File: src/rtl/k2_mem_arbiter.sv
// k2_mem_arbiter: shares the K2 single-port data RAM between the CPU core and
// the host/loader port. One grant per cycle, each lasting one cycle. Read data
// returns through a registered, one-cycle rvalid pulse per requester.
// Optional build macro: K2_ARB_ROUND_ROBIN_EN. When it is defined, a tie goes
// to the port not granted last. When it is undefined, the core always wins a tie.
module k2_mem_arbiter #(
  parameter int AW = 4,
  parameter int DW = 8
) (
  input  logic          clk,
  input  logic          reset_n,
  input  logic          core_req,
  input  logic          core_we,
  input  logic [AW-1:0] core_addr,
  input  logic [DW-1:0] core_wdata,
  output logic          core_gnt,
  output logic          core_rvalid,
  output logic [DW-1:0] core_rdata,
  input  logic          host_req,
  input  logic          host_we,
  input  logic [AW-1:0] host_addr,
  input  logic [DW-1:0] host_wdata,
  output logic          host_gnt,
  output logic          host_rvalid,
  output logic [DW-1:0] host_rdata,
  output logic          mem_we,
  output logic [AW-1:0] mem_addr,
  output logic [DW-1:0] mem_wdata,
  input  logic [DW-1:0] mem_rdata,
  output logic          busy
);

  typedef enum logic [1:0] {
    IDLE   = 2'd0,
    G_CORE = 2'd1,
    G_HOST = 2'd2
  } state_t;

  state_t        state_r;
  state_t        state_next_s;
  logic          core_rvalid_r;
  logic          host_rvalid_r;
  logic [DW-1:0] core_rdata_r;
  logic [DW-1:0] host_rdata_r;
  logic          core_elig_s;
  logic          host_elig_s;
  logic          prefer_core_s;

`ifdef K2_ARB_ROUND_ROBIN_EN
  logic          last_host_r;   // 1 = host was granted most recently
`endif

  // Pick the next owner from the eligible requests; prefer_core breaks ties.
  function automatic state_t next_state_f(input logic ce, input logic he,
                                          input logic prefer_core);
    state_t ns;
    ns = IDLE;
    if (ce && he) begin
      if (prefer_core) ns = G_CORE;
      else             ns = G_HOST;
    end else if (ce) begin
      ns = G_CORE;
    end else if (he) begin
      ns = G_HOST;
    end else begin
      ns = IDLE;
    end
    return ns;
  endfunction

  // Grants and busy decode straight from the state register.
  assign core_gnt    = (state_r == G_CORE);
  assign host_gnt    = (state_r == G_HOST);
  assign busy        = (state_r != IDLE);
  assign core_rvalid = core_rvalid_r;
  assign host_rvalid = host_rvalid_r;
  assign core_rdata  = core_rdata_r;
  assign host_rdata  = host_rdata_r;

  // A port served in this cycle sits out the next decision, so the other
  // port always gets a turn and neither can starve.
  assign core_elig_s = core_req & ~core_gnt;
  assign host_elig_s = host_req & ~host_gnt;

`ifdef K2_ARB_ROUND_ROBIN_EN
  assign prefer_core_s = last_host_r;
`else
  assign prefer_core_s = 1'b1;
`endif

  assign state_next_s = next_state_f(core_elig_s, host_elig_s, prefer_core_s);

  // Steer the RAM port to the current owner; drive zeros when idle.
  always_comb begin
    mem_we    = 1'b0;
    mem_addr  = {AW{1'b0}};
    mem_wdata = {DW{1'b0}};
    case (state_r)
      G_CORE: begin
        mem_we    = core_we;
        mem_addr  = core_addr;
        mem_wdata = core_wdata;
      end
      G_HOST: begin
        mem_we    = host_we;
        mem_addr  = host_addr;
        mem_wdata = host_wdata;
      end
      IDLE: begin
        mem_we    = 1'b0;
        mem_addr  = {AW{1'b0}};
        mem_wdata = {DW{1'b0}};
      end
      default: begin
        mem_we    = 1'b0;
        mem_addr  = {AW{1'b0}};
        mem_wdata = {DW{1'b0}};
      end
    endcase
  end

  // Arbiter FSM: advance the grant state, capture read data and pulse rvalid.
  always_ff @(posedge clk) begin
    if (!reset_n) begin
      state_r       <= IDLE;
      core_rvalid_r <= 1'b0;
      host_rvalid_r <= 1'b0;
      core_rdata_r  <= {DW{1'b0}};
      host_rdata_r  <= {DW{1'b0}};
`ifdef K2_ARB_ROUND_ROBIN_EN
      last_host_r   <= 1'b1;
`endif
    end else begin
      state_r       <= state_next_s;
      core_rvalid_r <= core_gnt & ~core_we;
      host_rvalid_r <= host_gnt & ~host_we;
      if (core_gnt && !core_we) begin
        core_rdata_r <= mem_rdata;
      end
      if (host_gnt && !host_we) begin
        host_rdata_r <= mem_rdata;
      end
`ifdef K2_ARB_ROUND_ROBIN_EN
      if (state_next_s == G_CORE) begin
        last_host_r <= 1'b0;
      end else if (state_next_s == G_HOST) begin
        last_host_r <= 1'b1;
      end
`endif
    end
  end

endmodule

File: config.mk
export PLATFORM = asap7
export DESIGN_NAME = k2_mem_arbiter
export DESIGN_NICKNAME = d
export VERILOG_FILES = /design/src/rtl/k2_mem_arbiter.sv
export SDC_FILE = /design/constraint.sdc
export NUM_CORES = 1
export LEC_CHECK = 0
export BUFFER_PORTS_ARGS = -buffer_cell BUFx4_ASAP7_75t_R
export CORE_UTILIZATION = 49
export CORNER = WC
export DETAILED_ROUTE_END_ITERATION = 6
export PLACE_DENSITY = 0.95
export SETUP_SLACK_MARGIN = 20.0
export SKIP_LAST_GASP = 1
export SLEW_MARGIN = 20
export SYNTH_ARGS = -nofsm -noshare
export SYNTH_HDL_FRONTEND = slang
export SYNTH_SLANG_ARGS = --single-unit
File: constraint.sdc
# times in ps, capacitances in fF
create_clock -name clk -period 680 [get_ports clk]
set_input_delay 0 -clock clk [delete_from_list [all_inputs] [get_ports clk]]
set_output_delay 0 -clock clk [all_outputs]
set_load 0.5 [all_outputs]
# Word level (Yosys, flattened, before mapping)
# Cells that the tools add are included.
# totals
out_inout_bits,34
input_bits,38
register_bits,20
word_cells,30
# classes
n_bitwise,9
n_reduce_logical,7
n_eq_ne,2
n_mux,6
# op_table
op,count
$pmux W8 S2,1
$pmux W4 S2,1
$not A1 Y1,5
$and A1 B1 Y1,4
$logic_and A1 B1 Y1,3
$reduce_or A3 Y1,1
$eq A2 B1 Y1 const B,1
$eq A2 B2 Y1 const B,1
$logic_not A1 Y1,2
$mux W1,2
$mux W2,1
$pmux W1 S2,1
$reduce_bool A2 Y1,1

# Logic depth before layout (Yosys ltp)
# Gate-level depths: netlist of run 1.
# logic_depth
word_depth,6
ltp_mapped,6
mapped_depth_nobuf,3

# Worst setup path after synthesis of run 1
# No wires, ideal clock.
# synth_path
path_type,register -> register
startpoint,register state_r[0]
endpoint,"register host_rdata_r[6], in the netlist host_rdata[6]"
arrival_time_ps,276.3
required_ps,672.1
slack_ps,395.7
path_buffers,2
period_less_slack_ps,284.3
setup_ps,7.9
path_stages_with_launch,6
cell_sequence,DFFHQNx1 INVx2 BUFx6f OR4x1 OA211x2 BUFx6f
# synth_between
elab_chain_len,2
# synth_rtl
item,line_no,rtl
"start, declared",39,state_t state_r;
"start signal, assigned",134,state_r <= state_next_s;
$eq A2 B2 Y1,73,assign host_gnt = (state_r == G_HOST);
$logic_and A1 B1 Y1,140,if (host_gnt && !host_we) begin
"end signal, assigned",129,host_rdata_r <= {DW{1'b0}};
"end signal, assigned",141,host_rdata_r <= mem_rdata;
"end, declared",44,logic [DW-1:0] host_rdata_r;
# No other way between the ends.
# A chain may end at the register's enable or synchronous reset.

# Worst setup path in the final report of run 1
# layout_path
startpoint,register state_r[0]
endpoint,output port mem_addr[3]
# layout_between
elab_chain_len,2
word_cells_on_any_way,3
cone_classes,eq/ne: 2; mux: 1
# layout_rtl
item,line_no,rtl
$eq A2 B2 Y1 or $eq A2 B1 Y1 (tied branches),98,case (state_r)
$pmux W4 S2 *,98,
"end, declared",27,"output logic [AW-1:0] mem_addr,"
# Every way passes the cells marked *; elsewhere a longest branch is shown, timed or not.

==> results.py, run 1 <==
metrics = {
    "place": {
        "port_buffers": 71,
        "hpwl_um": 340.3,
        "dp_slack_ps": 314.5,
        "gp_congestion": 0.5191,
        "dp_cells": 211,
    },
    "critical_path": {
        "critPathBufInv": 2,
        "r2r_slack_ps": 305,
        "crit_fanout": 14,
        "cp_top_family": "flip-flops",
        "cpPeakStageDelay_ps": 146,
        "slowest_stage": "DFFHQNx1",
        "arrival_ps": 439,
        "startpoint_type": "flip-flop",
        "worstPathCellList": "INVx2, AND2x2, AO22x1, BUFx4",
        "critical_path_required_ps": 680,
        "critPathKind": "reg2out",
        "endpoint_kind": "primary output",
        "r2r_start": "state_r[0]",
        "reg2reg_depth": 5,
        "rr_endpoint": "host_rdata[5]",
    },
    "finish": {
        "drive_gt1_frac": 0.6339,
        "fillCellCount": 159,
        "syn2layout_area_growth_pct": 40.09,
        "fin_cells": 223,
        "final_util": 0.7405,
        "n_antenna_cell": 0,
        "fin_nets": 222,
    },
    "floorplanning": {
        "dieArea_um2": 60.02,
        "coreArea_um2": 30.62,
        "ios": 72,
        "fp.dieH_um": 7.747,
        "initial_core_util": 0.5286,
        "fp.dieW_um": 7.747,
        "num_rows": 20,
    },
    "cts": {
        "clock_path_buffers": 2,
        "cts_buffers": 3,
        "worstSkewPairLatency_ps": 69,
        "root_buffer": "BUFx2",
        "path_clk_slew_ps": 54,
        "cts.htree.levels": 1,
        "cts_tree": "done",
        "cts_sinks": 20,
        "cts_setup_buffers": 0,
    },
    "timing": {
        "period_needed_ps": 439.0,
        "setup_viol": 0,
        "rsz0062_at_grt": "no",
        "finalMaxSlewViolations": 0,
        "max_freq_mhz": 2278,
        "setup-tns-final_ps": 0,
        "layout_setup_ws_ps": 241.0,
        "worst_pin_slew_ps": 149.8,
        "hold_viol": 0,
        "max_slew_margin": 0.5320,
        "finalCritPeriodShare": 0.6456,
        "finClkSkew_ps": 4.223,
    },
    "power": {
        "seq_power_share": 0.500,
        "switching_share": 0.2383,
        "p_leak_nw": 351.4,
        "intPower_mw": 0.04486,
        "power_density_nw_per_um2": 2618,
        "p_comb_frac": 0.264,
        "pwr-share-clk": 0.236,
        "p_switching_mw": 0.01415,
        "ir_worst_vdd_mv": 1.684,
    },
    "detailed_routing": {
        "drtPass1Iterations": 3,
        "highest_layer": "M5",
        "m3WireLength_um": 189,
        "num_vias": 1354,
        "via_per_inst": 6.072,
        "ant_nets": 0,
        "wl_m2_um": 153,
        "wl_um": 421,
        "drc": 0,
        "routedWlPerCell_um": 1.888,
        "drt_iter0_drc": 56,
        "wl_m4_um": 55,
    },
    "hold_path": {
        "min_from": "mem_rdata[7]",
        "hold_path_class": "in2reg",
        "hold_end": "host_rdata[7]",
        "min_path_cells": 3,
    },
    "synth": {
        "ys_warn_count": 1,
        "netlist_instances": 127,
        "synth_area_um2": 16.18,
        "ys_types": 16,
        "ys_seq_elements": 20,
        "seq_area_frac_synth": 0.3604,
        "syn_area_per_cell_um2": 0.1274,
        "syn-num-nets": 165,
    },
    "grt": {
        "grt_pass1_vias": 1339,
        "gr-usage-all-layers": 0.08968,
        "grt_first_pass_wirelength_um": 669,
        "grt_max_degree": 22,
        "grt-ovfl-total": 0,
    },
    "status": {
        "outcome": "finished, final reports clean",
    },
    "run": {
        "drv_cap": 0,
    },
}
## synth_stat cells, drive strengths merged
master	number	share of area
MAJ	1	0.0081
BUF	27	0.18
AND2	4	0.022
OAI21	1	0.0072
NAND2	3	0.016
DFFHQN	20	0.36
AND3	3	0.017
AO22	13	0.11
OR4	16	0.10
INV	23	0.064
OA211	16	0.12
## metal layers
layer | up-vias | track usage
M1 | 537 | -
M2 | 694 | 0.1918
M3 | 100 | 0.1704
M4 | 23 | 0.04205
M5 | 0 | 0.03648
M6 | 0 | 0
M7 | - | 0
## worst max path at each step
| stage | startpoint | end | slack [ps] | cells past startpoint |
|---|---|---|---|---|
| finish | state_r[0] | mem_addr[3] | 241 | 4 |
| detailed placement | state_r[1] | host_rdata[6] | 314 | 3 |
| floorplan | state_r[0] | host_rdata[6] | 396 | 5 |
| CTS | state_r[0] | mem_addr[3] | 245 | 4 |
| global route | state_r[0] | mem_addr[3] | 220 | 4 |
| global placement | state_r[1] | host_rdata[3] | 331 | 3 |
## logic make-up after synthesis
| family | count (synthesis) | synth area share |
|---|---|---|
| buffers and inverters | 50 | 0.2396 |
| AOI/OAI and AO/OA | 30 | 0.2360 |
| and+or+nand+nor | 26 | 0.1559 |
| DFF | 20 | 0.3604 |
| adders and majority gates | 1 | 0.008108 |
## worst register-to-register path, delay by kind of cell, from the launching register on
| family | cells | stage delay [ps] |
|---|---|---|
| compound gates | 1 | 11 |
| flops | 1 | 146 |
| simple gates | 1 | 70 |
| buf+inv | 3 | 131 |
## metrics by stage
step                hold WS (ps)  power, mW  cell area, µm²
detailed placement         43.41    0.04603           21.75
global route               7.604    0.06077           22.67
finish                     9.407    0.05935           22.67
floorplan                  2.857    0.03917           16.18
global placement           42.81    0.04575           21.75
CTS                        11.10    0.05924           22.67
## power by group through the flow
stage / sequential, mW / combinational (mW) / clock (mW)
floorplan: 0.0304 / 0.00873 / 0
global placement: 0.0308 / 0.0150 / 0
finish: 0.0297 / 0.0157 / 0.0140
CTS: 0.0296 / 0.0157 / 0.0138
detailed placement: 0.0308 / 0.0152 / 0
global route: 0.0297 / 0.0164 / 0.0147
## registers in the layout, indices dropped and copies added, names as in the netlist
name,count
core_rdata,8
host_rdata,8
state_r,2
core_rvalid,1
host_rvalid,1
## timing repair
action                                 in CTS  in global routing
gates resized for setup                     0                  0
endpoints found under the hold margin       5                  0
hold buffers                                8                  0
## layout make-up
cell class,count,area [µm²],area share
Clock buffer,4,0.3353,0.01479
Inverter,23,1.035,0.04566
Multi-Input combinational cell,57,6.474,0.2855
Sequential cell,20,5.832,0.2572
Tap cell,40,1.166,0.05145
Timing Repair Buffer,79,7.829,0.3453
## cell usage in the layout, fill, tap and decap left out
cell type | Yosys | routed
BUFx4 | 0 | 71
INVx1 | 21 | 21
DFFHQNx1 | 20 | 20
OR4x1 | 16 | 16
OA211x2 | 16 | 16
BUFx2 | 3 | 11
AO22x2 | 9 | 9
AND2x2 | 4 | 4
AO22x1 | 4 | 4
NAND2x1 | 3 | 3
INVx2 | 2 | 2
AND3x1 | 2 | 2
OAI21x1 | 1 | 1
MAJx2 | 1 | 1
AND3x2 | 1 | 1
BUFx4f | 0 | 1
Note: power is estimated with default switching activity, not from simulation.
==> run 2: changes to the inputs <==
- ABC_AREA: unset -> 1
- CORE_UTILIZATION: 49 -> 46
- PLACE_DENSITY: 0.95 -> 0.9
- clock period: 680 -> 420 ps (I/O delays scaled with it)
==> results.py, run 2 <==
metrics = {
    "cts": {
        "cts.htree.levels": 1,
        "root_buffer": "BUFx2",
        "cts_buffers": 3,
        "clock_path_buffers": 2,
        "cts_tree": "done",
        "cts_sinks": 20,
        "worstSkewPairLatency_ps": 68,
        "path_clk_slew_ps": 52,
    },
    "synth": {
        "seq_area_frac_synth": 0.3361,
        "ys_top_cells_by_area": "DFFHQNx1 34%, NAND3x1 15%, AO22x2 11%, AOI21x1 11%, OAI21x1 11%",
        "synth.largest_area_cell": "DFFHQNx1",
        "synth_common_cells": "20 x DFFHQNx1, 18 x INVx1, 16 x AOI21x1, 16 x NAND3x1, 16 x OAI21x1",
        "netlist_instances": 122,
        "yosysMostFrequentCell": "DFFHQNx1",
        "synth_area_um2": 17.35,
        "async_flop_share": 0,
        "synth_top_area_share": 0.3361,
        "syn-num-nets": 160,
        "ys_seq_elements": 20,
        "ys_warn_count": 1,
        "ys_types": 21,
        "syn_area_per_cell_um2": 0.1422,
        "ys.flop_type": "DFFHQNx1",
    },
    "critical_path": {
        "crit_fanout": 11,
        "critical_path_required_ps": 420,
        "endpoint_kind": "primary output",
        "arrival_ps": 373,
        "startpoint_type": "flip-flop",
        "critPathKind": "reg2out",
    },
    "detailed_routing": {
        "via_per_inst": 5.973,
        "wl_um": 486,
        "drt_iter0_drc": 33,
        "ant_nets": 0,
        "num_vias": 1565,
        "drtPass1Iterations": 4,
        "drc": 0,
        "routedWlPerCell_um": 1.855,
    },
    "floorplanning": {
        "coreArea_um2": 36.25,
        "fp.dieH_um": 8.141,
        "initial_core_util": 0.4787,
        "num_rows": 22,
        "dieArea_um2": 66.28,
        "ios": 72,
        "fp.dieW_um": 8.141,
    },
    "place": {
        "gp_congestion": 0.5916,
        "postPlaceCellArea_um2": 24.99,
        "hpwl_um": 356.8,
        "port_buffers": 71,
    },
    "timing": {
        "max_slew_margin": 0.5029,
        "max_freq_mhz": 2682,
        "worst_pin_slew_ps": 159.1,
        "finalMaxSlewViolations": 0,
        "period_needed_ps": 372.8,
        "hold_ws_ps": 6.292,
        "hold_viol": 0,
        "setup-tns-final_ps": 0,
        "finalCritPeriodShare": 0.8876,
        "finClkSkew_ps": 5.533,
        "setup_viol": 0,
        "rsz0062_at_grt": "no",
    },
    "finish": {
        "syn2layout_area_growth_pct": 58.83,
        "final_common_cell": "BUFx4",
        "drive_gt1_frac": 0.5917,
        "final_area_um2": 27.56,
        "fin_nets": 257,
        "fillCellCount": 182,
        "final_cell_mix": "71 x BUFx4, 28 x BUFx2, 18 x INVx1, 18 x DFFHQNx1",
        "n_antenna_cell": 0,
    },
    "grt": {
        "grt_pass1_vias": 1556,
        "grt_max_degree": 24,
        "grt_first_pass_wirelength_um": 758,
        "gr-usage-all-layers": 0.09007,
        "grt-ovfl-total": 0,
    },
    "power": {
        "power_density_nw_per_um2": 3622,
        "p_leak_nw": 402.7,
        "ir_worst_vdd_mv": 1.454,
    },
    "status": {
        "outcome": "finished, final reports clean",
    },
    "hold_path": {
        "hold_path_class": "in2reg",
    },
    "run": {
        "drv_cap": 0,
    },
}
## run 2: cell count changes after synthesis, moves of 3 or more
cell,previous run,this run
OA211x2,16,0
OAI21x1,1,16
BUFx3,15,2
AO22x2,9,13
AND2x2,4,1
AO22x1,4,0
BUFx6f,9,1
OR4x1,16,0
AOI21x1,0,16
NAND3x1,0,16
INVx1,21,18
## run 2: cell families after synthesis
kind of cell | Yosys count | share of synthesized area
AOI/OAI and AO/OA | 45 | 0.3244
and+or+nand+nor | 27 | 0.2235
DFF | 20 | 0.3361
buffers and inverters | 30 | 0.1160
## run 2: cell type report
class / count / area [µm²] / area share
Multi-Input combinational cell: 74 / 9.798 / 0.3556
Clock buffer: 4 / 0.3353 / 0.01217
Tap cell: 44 / 1.283 / 0.04656
Timing Repair Buffer: 97 / 9.156 / 0.3323
Sequential cell: 20 / 5.861 / 0.2127
Inverter: 23 / 1.123 / 0.04074
## run 2: report_power, final
group / switching (mW) / leakage, nW / internal [mW]
Combinational: 0.0136 / 345 / 0.0170
Clock: 0.0131 / 4.71 / 0.00912
Sequential: 0.000600 / 52.6 / 0.0459
## run 2: per-stage QoR
stage / utilization / power, mW / std cells / setup WS [ps]
3_5_place_dp: 0.6895 / 0.07591 / 230 / 89.14
4_1_cts: 0.7498 / 0.09917 / 258 / 23.83
6_report: 0.7603 / 0.09981 / 262 / 47.20
2_1_floorplan: - / 0.06210 / 122 / 129.6
3_3_place_gp: 0.6895 / 0.07539 / 230 / 96.93
5_1_grt: 0.7603 / 0.1027 / 262 / 35.22
## run 2: per-layer routing
metal  global-route usage  vias up  wire length, µm
M2                 0.1701      819              157
M1                      -      606                -
M5                0.03769        0               21
M7                      0        -                0
M6                      0        0                0
M3                 0.1823      115              234
M4                0.05139       25               72
## run 2: worst paths after layout
kind                                    start       endpoint  slack, ps  cells past startpoint
worst max-delay path               state_r[0]   mem_wdata[3]         47                      4
worst min-delay path             mem_rdata[2]  core_rdata[2]          6                      4
worst max register to register     state_r[1]  host_rdata[0]        102                      5
worst min register to register  core_rdata[3]  core_rdata[3]         93                      3
## run 2: timing repair
item	CTS	global route
gates cloned	1	1
hold buffers	21	0
pin swaps	0	1
setup buffers	2	3
gates resized for setup	2	2
hold endpoints to repair	20	0
setup endpoints to repair	13	13
## run 2: critical path, cell delays in order (launching register included)
cell	delay, ps
DFFHQNx2	116
BUFx3	46
NOR2x2	56
AO22x2	53
BUFx4	33
==> run 3: changes to the inputs <==
- CELL_PAD_IN_SITES_DETAIL_PLACEMENT: unset -> 0
- CELL_PAD_IN_SITES_GLOBAL_PLACEMENT: unset -> 1
- CORE_UTILIZATION: 46 -> 35
- MAX_ROUTING_LAYER: unset -> M5
- PLACE_DENSITY: 0.9 -> 0.91
- REMOVE_ABC_BUFFERS: unset -> 1
==> results.py, run 3 (synthesis results as in run 2) <==
metrics = {
    "critical_path": {
        "r2r_slack_ps": 72,
        "critPathKind": "reg2out",
        "critical_path.startpoint": "state_r[0]",
        "critical_path_required_ps": 420,
        "reg2reg_depth": 6,
        "r2r_start": "state_r[0]",
        "rr_endpoint": "host_rdata[4]",
        "startpoint_type": "flip-flop",
        "arrival_ps": 371,
        "crit_fanout": 11,
        "crit_path_end": "mem_addr[2]",
        "endpoint_kind": "primary output",
    },
    "timing": {
        "finClkSkew_ps": 5.014,
        "setup-tns-final_ps": 0,
        "period_needed_ps": 370.8,
        "rsz0062_at_grt": "no",
        "max_slew_margin": 0.5058,
        "worst_pin_slew_ps": 158.1,
        "hold_ws_ps": 4.780,
        "setup_viol": 0,
        "finalMaxSlewViolations": 0,
        "finalCritPeriodShare": 0.8827,
        "max_freq_mhz": 2697,
        "hold_viol": 0,
    },
    "floorplanning": {
        "coreArea_um2": 47.02,
        "fp.dieH_um": 9.040,
        "initial_core_util": 0.3690,
        "dieArea_um2": 81.72,
        "fp.dieW_um": 9.040,
        "num_rows": 25,
        "ios": 72,
    },
    "finish": {
        "syn2layout_area_growth_pct": 58.99,
        "drive_gt1_frac": 0.5860,
        "final_area_um2": 27.59,
        "n_antenna_cell": 0,
        "final_util": 0.5867,
        "final_cell_mix": "71 x BUFx4, 24 x BUFx2, 18 x INVx1, 18 x DFFHQNx1",
        "final_common_cell": "BUFx4",
        "fin_nets": 254,
    },
    "hold_path": {
        "min_from": "mem_rdata[3]",
        "hold_path_class": "in2reg",
    },
    "place": {
        "hpwl_um": 356.4,
        "gp_congestion": 0.6215,
        "postPlaceCellArea_um2": 25.17,
        "port_buffers": 71,
    },
    "detailed_routing": {
        "drtPass1Iterations": 4,
        "ant_nets": 0,
        "via_per_inst": 5.725,
        "routedWlPerCell_um": 1.709,
        "wl_um": 453,
        "drt_iter0_drc": 13,
        "num_vias": 1517,
        "drc": 0,
    },
    "power": {
        "switching_share": 0.2750,
        "seq_power_share": 0.465,
        "pwr-share-clk": 0.226,
        "p_leak_nw": 400.3,
        "intPower_mw": 0.07202,
        "p_comb_frac": 0.309,
        "p_switching_mw": 0.02747,
        "ir_worst_vdd_mv": 1.181,
        "power.total_mw": 0.09989,
        "power_density_nw_per_um2": 3621,
    },
    "grt": {
        "grt_max_degree": 18,
        "grt_pass1_vias": 1604,
        "grt_first_pass_wirelength_um": 714,
        "grt-ovfl-total": 0,
        "gr-usage-all-layers": 0.09171,
    },
    "cts": {
        "cts_buffers": 3,
        "path_clk_slew_ps": 54,
        "root_buffer": "BUFx2",
        "cts_tree": "done",
        "clock_path_buffers": 2,
        "cts.htree.levels": 1,
        "cts_sinks": 20,
        "worstSkewPairLatency_ps": 68,
    },
    "run": {
        "drv_cap": 0,
    },
    "status": {
        "outcome": "finished, final reports clean",
    },
}
## run 3: changes by cell type in the layout (fill, tap and decap cells not counted)
cell    delta
BUFx2      -4
BUFx6f     +1
## run 3: power groups by stage
stage | sequential, mW | combinational (mW) | clock, mW
finish | 0.0465 | 0.0308 | 0.0226
global route | 0.0465 | 0.0322 | 0.0245
floorplan | 0.0486 | 0.0109 | 0
CTS | 0.0465 | 0.0311 | 0.0232
global placement | 0.0487 | 0.0269 | 0
detailed placement | 0.0487 | 0.0272 | 0
## run 3: cell type report
| class | instances | area, µm² |
|---|---|---|
| sequential | 20 | 5.861 |
| tap | 50 | 1.458 |
| fill | 246 | 19.44 |
| clock buffer | 4 | 0.3353 |
| multi-input combinational | 74 | 9.798 |
| inverter | 23 | 1.123 |
| timing repair buffer | 94 | 9.010 |
## run 3: how the worst min path moves through the flow
stage	endpoint	slack [ps]	cells past startpoint
2_1_floorplan	host_rvalid	5	1
3_3_place_gp	state_r[1]	49	3
3_5_place_dp	state_r[1]	50	3
4_1_cts	host_rdata[7]	3	4
5_1_grt	host_rdata[0]	1	4
6_report	host_rdata[3]	5	4
## run 3: worst max-delay path, stage by stage (launching register included)
cell and delay, ps:
DFFHQNx2 113, BUFx3 46, NOR2x2 56, AO22x2 52, BUFx4 33
## run 3: layer usage
layer / vias up / GRT usage / wire length (µm)
M1: 600 / - / -
M3: 101 / 0.1473 / 218
M4: 68 / 0.01250 / 24
M6: 0 / - / 0
M7: - / - / 0
M2: 748 / 0.1247 / 138
M5: 0 / 0.06052 / 71
## run 3: stage by stage
| stage | setup WS, ps | instances |
|---|---|---|
| global placement | 93.14 | 236 |
| global route | 34.92 | 265 |
| CTS | 46.46 | 265 |
| detailed placement | 88.25 | 236 |
| floorplan | 110.4 | 115 |
| finish | 49.25 | 265 |
## run 3: timing repair
action / CTS / global route
resized for setup: 4 / 0
endpoints found under the setup margin: 13 / 0
setup buffers: 3 / 0
hold buffers: 20 / 0
endpoints found under the hold margin: 20 / 0
